`src/rtl/sub_pix_pkg.sv`:
```
// Shared types and defaults for the sub-pixel delay line sequencer.
// The cfg struct is sized with DEF_CNT_W; top and slot use that width.
package sub_pix_pkg;

    localparam int DEF_CNT_W     = 10;
    localparam int DEF_MAX_STEPS = 32;
    localparam int DEF_PIPE_LAT  = 4;

    typedef enum logic [2:0] {
        IDLE  = 3'd0,
        LOAD  = 3'd1,
        RUN   = 3'd2,
        FLUSH = 3'd3,
        DONE  = 3'd4
    } state_t;

    typedef struct packed {
        logic [7:0]           fract_steps;
        logic                 shift_dir;
        logic [DEF_CNT_W-1:0] num_groups;
    } cfg_t;

    function automatic logic cfg_legal(input cfg_t c, input int unsigned max_steps);
        return (32'(c.fract_steps) < max_steps) && (c.num_groups != '0);
    endfunction

endpackage

```
`src/rtl/sub_pix_delay_ctrl_if.sv`:
```
// Config, upstream and datapath-facing signals of the line sequencer.
// Handshakes: a transfer happens on a cycle where valid && ready; valid may not depend on ready.
interface sub_pix_delay_ctrl_if
    import sub_pix_pkg::*;
#(
    parameter int CNT_W = DEF_CNT_W
) ();

    logic             cfg_valid;
    logic             cfg_ready;
    logic [7:0]       cfg_fract_steps;
    logic             cfg_shift_dir;
    logic [CNT_W-1:0] cfg_num_groups;
    logic             up_valid;
    logic             up_ready;
    logic             dp_sample_in_v;
    logic [CNT_W-1:0] dp_clk_cnt;
    logic [7:0]       dp_fract_steps;
    logic             dp_shift_dir;
    logic             dp_flush;
    logic             line_done;
    logic             busy;
    logic             err_cfg;
    state_t           dbg_state;

    modport master (
        output cfg_valid, cfg_fract_steps, cfg_shift_dir, cfg_num_groups, up_valid,
        input  cfg_ready, up_ready, dp_sample_in_v, dp_clk_cnt, dp_fract_steps,
        input  dp_shift_dir, dp_flush, line_done, busy, err_cfg, dbg_state
    );

    modport slave (
        input  cfg_valid, cfg_fract_steps, cfg_shift_dir, cfg_num_groups, up_valid,
        output cfg_ready, up_ready, dp_sample_in_v, dp_clk_cnt, dp_fract_steps,
        output dp_shift_dir, dp_flush, line_done, busy, err_cfg, dbg_state
    );

endinterface

```
`src/rtl/sub_pix_cfg_slot.sv`:
```
// One-entry config holding register with legality check.
// Illegal configs are consumed without filling the slot and raise a one-cycle error pulse.
module sub_pix_cfg_slot
    import sub_pix_pkg::*;
#(
    parameter int MAX_STEPS = DEF_MAX_STEPS
) (
    input  logic i_clk,
    input  logic i_rst_n,
    input  logic i_valid,
    input  cfg_t i_cfg,
    input  logic i_clear,
    output logic o_ready,
    output logic o_full_next,
    output logic o_err,
    output cfg_t o_cfg
);

    logic r_full;
    logic r_err;
    cfg_t r_cfg;
    logic w_xfer;
    logic w_legal;

    assign w_xfer  = i_valid && !r_full;
    assign w_legal = cfg_legal(i_cfg, MAX_STEPS);

    always_ff @(posedge i_clk or negedge i_rst_n) begin
        if (!i_rst_n) begin
            r_full <= 1'b0;
            r_err  <= 1'b0;
            r_cfg  <= '0;
        end else begin
            r_err <= w_xfer && !w_legal;
            if (i_clear) begin
                r_full <= 1'b0;
            end else if (w_xfer && w_legal) begin
                r_full <= 1'b1;
                r_cfg  <= i_cfg;
            end
        end
    end

    assign o_ready     = !r_full;
    // Lets the sequencer leave IDLE/DONE in the same cycle a legal config lands.
    assign o_full_next = r_full || (w_xfer && w_legal);
    assign o_err       = r_err;
    assign o_cfg       = r_cfg;

endmodule

```
`src/rtl/sub_pix_delay_ctrl.sv`:
```
// Line-level sequencer: loads a per-line shift config, gates upstream groups into
// the sub-pixel delay datapath with a group index, then drains and flags line completion.
module sub_pix_delay_ctrl
    import sub_pix_pkg::*;
#(
    parameter int CNT_W     = DEF_CNT_W,
    parameter int MAX_STEPS = DEF_MAX_STEPS,
    parameter int PIPE_LAT  = DEF_PIPE_LAT
) (
    input  logic                 clk,
    input  logic                 reset,
    sub_pix_delay_ctrl_if.slave  bus
);

    localparam int FL_W = $clog2(PIPE_LAT + 1);

    state_t           r_state;
    logic [CNT_W-1:0] r_cnt;
    logic [CNT_W-1:0] r_num_groups;
    logic             r_last;
    logic [7:0]       r_fract;
    logic             r_dir;
    logic             r_sample_v;
    logic [CNT_W-1:0] r_clk_cnt;
    logic             r_flush;
    logic [FL_W-1:0]  r_fl_cnt;
    logic             r_done;
    logic             r_busy;

    cfg_t             w_cfg_in;
    cfg_t             w_slot;
    logic             w_full_next;
    logic             w_clear;
    logic [CNT_W-1:0] w_cnt_inc;

    assign w_cfg_in  = {bus.cfg_fract_steps, bus.cfg_shift_dir, bus.cfg_num_groups};
    assign w_clear   = (r_state == LOAD);
    assign w_cnt_inc = r_cnt + 1'b1;

    sub_pix_cfg_slot #(.MAX_STEPS(MAX_STEPS)) u_slot (
        .i_clk       (clk),
        .i_rst_n     (reset),
        .i_valid     (bus.cfg_valid),
        .i_cfg       (w_cfg_in),
        .i_clear     (w_clear),
        .o_ready     (bus.cfg_ready),
        .o_full_next (w_full_next),
        .o_err       (bus.err_cfg),
        .o_cfg       (w_slot)
    );

    always_ff @(posedge clk or negedge reset) begin
        if (!reset) begin
            r_state      <= IDLE;
            r_cnt        <= '0;
            r_num_groups <= '0;
            r_last       <= 1'b0;
            r_fract      <= '0;
            r_dir        <= 1'b0;
            r_sample_v   <= 1'b0;
            r_clk_cnt    <= '0;
            r_flush      <= 1'b0;
            r_fl_cnt     <= '0;
            r_done       <= 1'b0;
            r_busy       <= 1'b0;
        end else begin
            r_sample_v <= 1'b0;
            r_done     <= 1'b0;
            case (r_state)
                IDLE: begin
                    if (w_full_next) begin
                        r_state <= LOAD;
                        r_busy  <= 1'b1;
                    end
                end
                LOAD: begin
                    r_fract      <= w_slot.fract_steps;
                    r_dir        <= w_slot.shift_dir;
                    r_num_groups <= w_slot.num_groups;
                    r_cnt        <= '0;
                    r_last       <= (w_slot.num_groups == CNT_W'(1));
                    r_state      <= RUN;
                end
                RUN: begin
                    if (bus.up_valid) begin
                        r_sample_v <= 1'b1;
                        r_clk_cnt  <= r_cnt;
                        if (r_last) begin
                            r_state  <= FLUSH;
                            r_fl_cnt <= '0;
                        end else begin
                            r_cnt  <= w_cnt_inc;
                            r_last <= (w_cnt_inc == r_num_groups - 1'b1);
                        end
                    end
                end
                // First FLUSH cycle carries the last group's valid; dp_flush follows for PIPE_LAT cycles.
                FLUSH: begin
                    if (r_fl_cnt == FL_W'(PIPE_LAT)) begin
                        r_state <= DONE;
                        r_flush <= 1'b0;
                        r_done  <= 1'b1;
                    end else begin
                        r_flush  <= 1'b1;
                        r_fl_cnt <= r_fl_cnt + 1'b1;
                    end
                end
                DONE: begin
                    if (w_full_next) begin
                        r_state <= LOAD;
                    end else begin
                        r_state <= IDLE;
                        r_busy  <= 1'b0;
                    end
                end
                default: begin
                    r_state <= IDLE;
                    r_busy  <= 1'b0;
                end
            endcase
        end
    end

    assign bus.up_ready       = (r_state == RUN);
    assign bus.dp_sample_in_v = r_sample_v;
    assign bus.dp_clk_cnt     = r_clk_cnt;
    assign bus.dp_fract_steps = r_fract;
    assign bus.dp_shift_dir   = r_dir;
    assign bus.dp_flush       = r_flush;
    assign bus.line_done      = r_done;
    assign bus.busy           = r_busy;
    assign bus.dbg_state      = r_state;

endmodule

```
`src/flat_wrapper.sv`:
```
// flat-port wrapper written by rule: the top's interface ports become plain ports
module sub_pix_delay_ctrl_flat import sub_pix_pkg::*;
#(
    parameter int CNT_W     = DEF_CNT_W,
    parameter int MAX_STEPS = DEF_MAX_STEPS,
    parameter int PIPE_LAT  = DEF_PIPE_LAT
)
  (clk, reset, bus_cfg_valid, bus_cfg_fract_steps, bus_cfg_shift_dir, bus_cfg_num_groups, bus_up_valid, bus_cfg_ready, bus_up_ready, bus_dp_sample_in_v, bus_dp_clk_cnt, bus_dp_fract_steps, bus_dp_shift_dir, bus_dp_flush, bus_line_done, bus_busy, bus_err_cfg, bus_dbg_state);
  sub_pix_delay_ctrl_if #(.CNT_W(CNT_W)) bus_i ();
  input  logic clk;
  input  logic reset;
  input wire logic [$bits(bus_i.cfg_valid)-1:0] bus_cfg_valid;
  input wire logic [$bits(bus_i.cfg_fract_steps)-1:0] bus_cfg_fract_steps;
  input wire logic [$bits(bus_i.cfg_shift_dir)-1:0] bus_cfg_shift_dir;
  input wire logic [$bits(bus_i.cfg_num_groups)-1:0] bus_cfg_num_groups;
  input wire logic [$bits(bus_i.up_valid)-1:0] bus_up_valid;
  output wire logic [$bits(bus_i.cfg_ready)-1:0] bus_cfg_ready;
  output wire logic [$bits(bus_i.up_ready)-1:0] bus_up_ready;
  output wire logic [$bits(bus_i.dp_sample_in_v)-1:0] bus_dp_sample_in_v;
  output wire logic [$bits(bus_i.dp_clk_cnt)-1:0] bus_dp_clk_cnt;
  output wire logic [$bits(bus_i.dp_fract_steps)-1:0] bus_dp_fract_steps;
  output wire logic [$bits(bus_i.dp_shift_dir)-1:0] bus_dp_shift_dir;
  output wire logic [$bits(bus_i.dp_flush)-1:0] bus_dp_flush;
  output wire logic [$bits(bus_i.line_done)-1:0] bus_line_done;
  output wire logic [$bits(bus_i.busy)-1:0] bus_busy;
  output wire logic [$bits(bus_i.err_cfg)-1:0] bus_err_cfg;
  output wire logic [$bits(bus_i.dbg_state)-1:0] bus_dbg_state;
  assign bus_i.cfg_valid = bus_cfg_valid;
  assign bus_i.cfg_fract_steps = bus_cfg_fract_steps;
  assign bus_i.cfg_shift_dir = bus_cfg_shift_dir;
  assign bus_i.cfg_num_groups = bus_cfg_num_groups;
  assign bus_i.up_valid = bus_up_valid;
  assign bus_cfg_ready = bus_i.cfg_ready;
  assign bus_up_ready = bus_i.up_ready;
  assign bus_dp_sample_in_v = bus_i.dp_sample_in_v;
  assign bus_dp_clk_cnt = bus_i.dp_clk_cnt;
  assign bus_dp_fract_steps = bus_i.dp_fract_steps;
  assign bus_dp_shift_dir = bus_i.dp_shift_dir;
  assign bus_dp_flush = bus_i.dp_flush;
  assign bus_line_done = bus_i.line_done;
  assign bus_busy = bus_i.busy;
  assign bus_err_cfg = bus_i.err_cfg;
  assign bus_dbg_state = bus_i.dbg_state;
  sub_pix_delay_ctrl #(.CNT_W(CNT_W), .MAX_STEPS(MAX_STEPS), .PIPE_LAT(PIPE_LAT)) u_core (.clk(clk), .reset(reset), .bus(bus_i));
endmodule
```
`config.mk`:
```
export PLATFORM = ihp-sg13g2
export DESIGN_NAME = sub_pix_delay_ctrl_flat
export DESIGN_NICKNAME = d
export VERILOG_FILES = /design/src/rtl/sub_pix_pkg.sv /design/src/rtl/sub_pix_delay_ctrl_if.sv /design/src/rtl/sub_pix_cfg_slot.sv /design/src/rtl/sub_pix_delay_ctrl.sv /design/src/flat_wrapper.sv
export SDC_FILE = /design/constraint.sdc
export NUM_CORES = 1
export LEC_CHECK = 0
export BUFFER_PORTS_ARGS = -buffer_cell sg13g2_buf_2
export CAP_MARGIN = 15
export CORE_AREA = 20 20 132 135
export CTS_CLUSTER_DIAMETER = 100
export CTS_CLUSTER_SIZE = 5
export DETAILED_ROUTE_END_ITERATION = 16
export DIE_AREA = 0 0 152 155
export GPL_TIMING_DRIVEN = 0
export PLACE_DENSITY_LB_ADDON = 0.08
export RECOVER_POWER = 100
export SYNTH_ARGS = -nofsm -noshare
export SYNTH_HDL_FRONTEND = slang
export SYNTH_HIERARCHICAL = 1
export SYNTH_SLANG_ARGS = --single-unit
```
`constraint.sdc`:
```
create_clock -name clk -period 1.3 [get_ports clk]
set_input_delay 0.13 -clock clk [delete_from_list [all_inputs] [get_ports clk]]
set_output_delay 0.13 -clock clk [all_outputs]
set_load 0.02 [all_outputs]
```
==> flow_summary.toml <==
[run_status]
status = "complete, but fails checks"
violations = "fanout limit"

[power_and_ir_drop]
internal-power_mw = 4.512
finalPower_mw = 5.458
p_clk_share_pct = 28.3
seqPwrFrac_pct = 61.9
power.share.switching_pct = 17.34
comb_power_share_pct = 9.8
ir_worst_vdd_mv = 8.085
pwr_density_cell_nw_per_um2 = 727.7
power.switching_mw = 0.9463
leakagePower_nw = 347.3

[route]
routedWlPerCell_um = 25.40
drt-initial-drc-count = 100
via_per_inst = 5.860
routed-via-count = 2426
wirelength_um = 10520
dr.pass1.iters = 4
drc = 0
ant_nets = 0

[yosys]
ys_types = 34
syn_nets = 308
syn_area_um2 = 6051
ys_top_cells_by_count = "dfrbpq_1 (71), mux2_1 (41), o21ai_1 (24)"
synth.area.top_cells = "dfrbpq_1 (57%), mux2_1 (12%), o21ai_1 (3.6%), xnor2_1 (3.4%), nand2_1 (2.0%)"
synth_seq_cells = 71
yosys_warnings = 5
yosys.area.top_type = "dfrbpq_1"
synth_top_cell_area_share_pct = 57.48
synth_most_common_cell = "dfrbpq_1"
synth_cells = 285
yosysSeqAreaShare_pct = 57.48
ys.flop_type = "dfrbpq_1"
syn_area_per_cell_um2 = 21.23

[cts]
clock_sinks = 71
numCtsBuffers = 17
cts_buffer_depth = 2
cts_tree = "done"
htree_levels = 4
clk_pin_slew_ps = 30
worstSkewPairLatency_ps = 330
cts-root-buf = "buf_4"

[floorplan]
die_area_um2 = 23560
core_um2 = 12260
fp-row-count = 29
ios = 52
die_w_um = 152
n_tap_cell = 0
fp.dieH_um = 155
start_util_pct = 49.36

[critical_path]
r2r_slack_ps = 70
worstPathMaxFanout = 8
critPathKind = "reg2reg"
crit_chain = "inv_2 -> nor3_2 -> buf_2 -> inv_1 -> and4_2 -> nand2_2 -> buf_8 -> buf_8 -> buf_16 -> buf_4 -> mux2_1"
crit_path_end_kind = "flip-flop"
worstReg2RegStart = "u_core/bus.dbg_state[0]"
crit_family = "buffers and inverters"
rr_worst_depth = 11
critPathBufInv = 7
path_depth = 11
worstPathRequired_ps = 1510
r2r_end = "u_core/u_slot/o_cfg[13]"
cp_slowest_stage_delay_ps = 190
startpoint_type = "flip-flop"
crit_top_cell = "buf_8"
worst_ep_arrival_time_ps = 1450
slowest_stage = "dfrbpq_2"

[timing]
period_share_pct = 94.95
timing.final.crit_period_ps = 1234
setup_violations = 0
tns_ps = 0
fin_ws_ps = 65.71
worst_pin_slew_ps = 289.6
holdWs_ps = 21.83
slew_headroom_pct = 88.45
worst_clock_skew_ps = 4.522
drv_fanout = 1
hold_violations = 0
max_freq_mhz = 810.2
maxSlewViolCount = 0

[global_route]
grt_max_degree = 17
metal3_usage_pct = 10.08
grtUsageTotal_pct = 6.213
grt_use_metal2_pct = 15.34
gr-total-overflow = 0
grt-busiest-layer = "Metal2"
grt_pass1_wl_um = 16500
grt_pass1_vias = 2588
metal4_usage_pct = 0.09881
antenna_found_initial = 0

[hold_path]
hold_path_startpoint = "bus_cfg_fract_steps[5]"
hold_end = "u_core/u_slot/o_err"
min_path_type = "in2reg"
holdPathStages = 3

[flow_run]
max-cap-violations = 0

[layout]
fill_cells = 629
fin_util_pct = 61.18
fin_area_um2 = 7501
diodes = 0
syn2layout_area_growth_pct = 23.96
nets = 430
final_cell_count_no_fill = 414
drive_gt1_share_pct = 18.36

[placed_design]
io_buffers = 51
dp_cells = 358
place_area_um2 = 6675
dpl_worst_slack_ps = -562.7
hpwl_um = 7603
globalplace.congestion = 0.5169
## what timing repair did
action / in CTS / in global routing
resized for setup: 18 / 15
endpoints found under the hold margin: 13 / 1
endpoints found under the setup margin: 27 / 31
hold buffers: 12 / 1
pin swaps: 9 / 17
setup buffers: 11 / 10
## cell usage in the layout (no fill, tap or decap), types with 5 or more instances in the layout
cell type,synthesis,routed
a21o_1,7,7
a21oi_1,9,9
and2_1,7,7
buf_1,6,67
buf_2,0,25
buf_4,3,6
buf_8,2,21
dfrbpq_1,71,66
dfrbpq_2,0,5
dlygate4sd3_1,0,13
inv_1,8,16
mux2_1,41,41
nand2_1,17,15
nand3_1,8,8
nor2_1,13,12
nor2b_1,9,8
nor3_2,3,5
o21ai_1,24,24
xnor2_1,14,14
## worst max-delay path by stage
stage / endpoint / startpoint / slack [ps]
3_3_place_gp: u_core/u_slot/o_cfg[12] / u_core/bus.dbg_state[0] / -130
3_5_place_dp: u_core/u_slot/o_cfg[14] / u_core/bus.dbg_state[0] / -560
6_report: u_core/u_slot/o_cfg[13] / u_core/bus.dbg_state[0] / 70
4_1_cts: u_core/r_last / u_core/r_cnt[1] / 1
2_1_floorplan: u_core/u_slot/o_cfg[12] / u_core/bus.dbg_state[0] / 20
5_1_grt: u_core/u_slot/o_cfg[13] / u_core/bus.dbg_state[0] / -3
## cell families after synthesis
kind of cell           synth area share [%]
AND/OR/NAND/NOR                       14.12
flip-flops                            57.48
XOR/XNOR                              4.318
AO/OA/AOI/OAI                         6.836
multiplexers                          12.62
buffers and inverters                 4.618
## flip-flops by register name, indices dropped and copies added, names as in the netlist
name                       cells
u_core/bus.dbg_state           3
u_core/bus.busy                1
u_core/bus.line_done           1
u_core/bus.dp_shift_dir        1
u_core/u_slot/o_cfg           19
u_core/u_slot/o_err            1
u_core/r_last                  1
u_core/bus.dp_flush            1
u_core/r_fl_cnt                3
u_core/bus.dp_clk_cnt         10
u_core/bus.dp_sample_in_v      1
u_core/r_cnt                  10
u_core/r_num_groups           10
u_core/bus.dp_fract_steps      8
u_core/u_slot/r_full           1
## worst reg2reg max path, delay by kind of cell (launching register included)
family / cells / stage delay [ps]
buffers and inverters: 7 / 530
flip-flops: 1 / 190
multiplexers: 1 / 160
AND/OR/NAND/NOR: 3 / 230
## metal layers
| layer | part of all wire (%) | wire length, µm |
|---|---|---|
| Metal3 | 45 | 4681 |
| Metal2 | 53 | 5532 |
| Metal5 | 0 | 0 |
| Metal4 | 2.9 | 301 |
## area by class of cell
| cell class | instances | area (µm²) | area share (%) |
|---|---|---|---|
| buffer | 11 | 168.7 | 2.250 |
| clock buffer | 17 | 391.9 | 5.225 |
| clock inverter | 9 | 48.99 | 0.6531 |
| inverter | 9 | 56.25 | 0.7499 |
| multi-input combinational | 192 | 2355 | 31.40 |
| sequential | 71 | 3487 | 46.49 |
| timing repair buffer | 105 | 992.5 | 13.23 |
## power groups by stage
| stage | combinational, mW | sequential (mW) | clock, mW |
|---|---|---|---|
| CTS | 0.560 | 3.38 | 1.57 |
| finish | 0.535 | 3.38 | 1.54 |
| floorplan | 0.308 | 3.41 | 0 |
| global placement | 0.473 | 3.41 | 0 |
| detailed placement | 0.510 | 3.41 | 0 |
| global route | 0.591 | 3.40 | 1.65 |
Note: power is estimated with default switching activity, not from simulation.
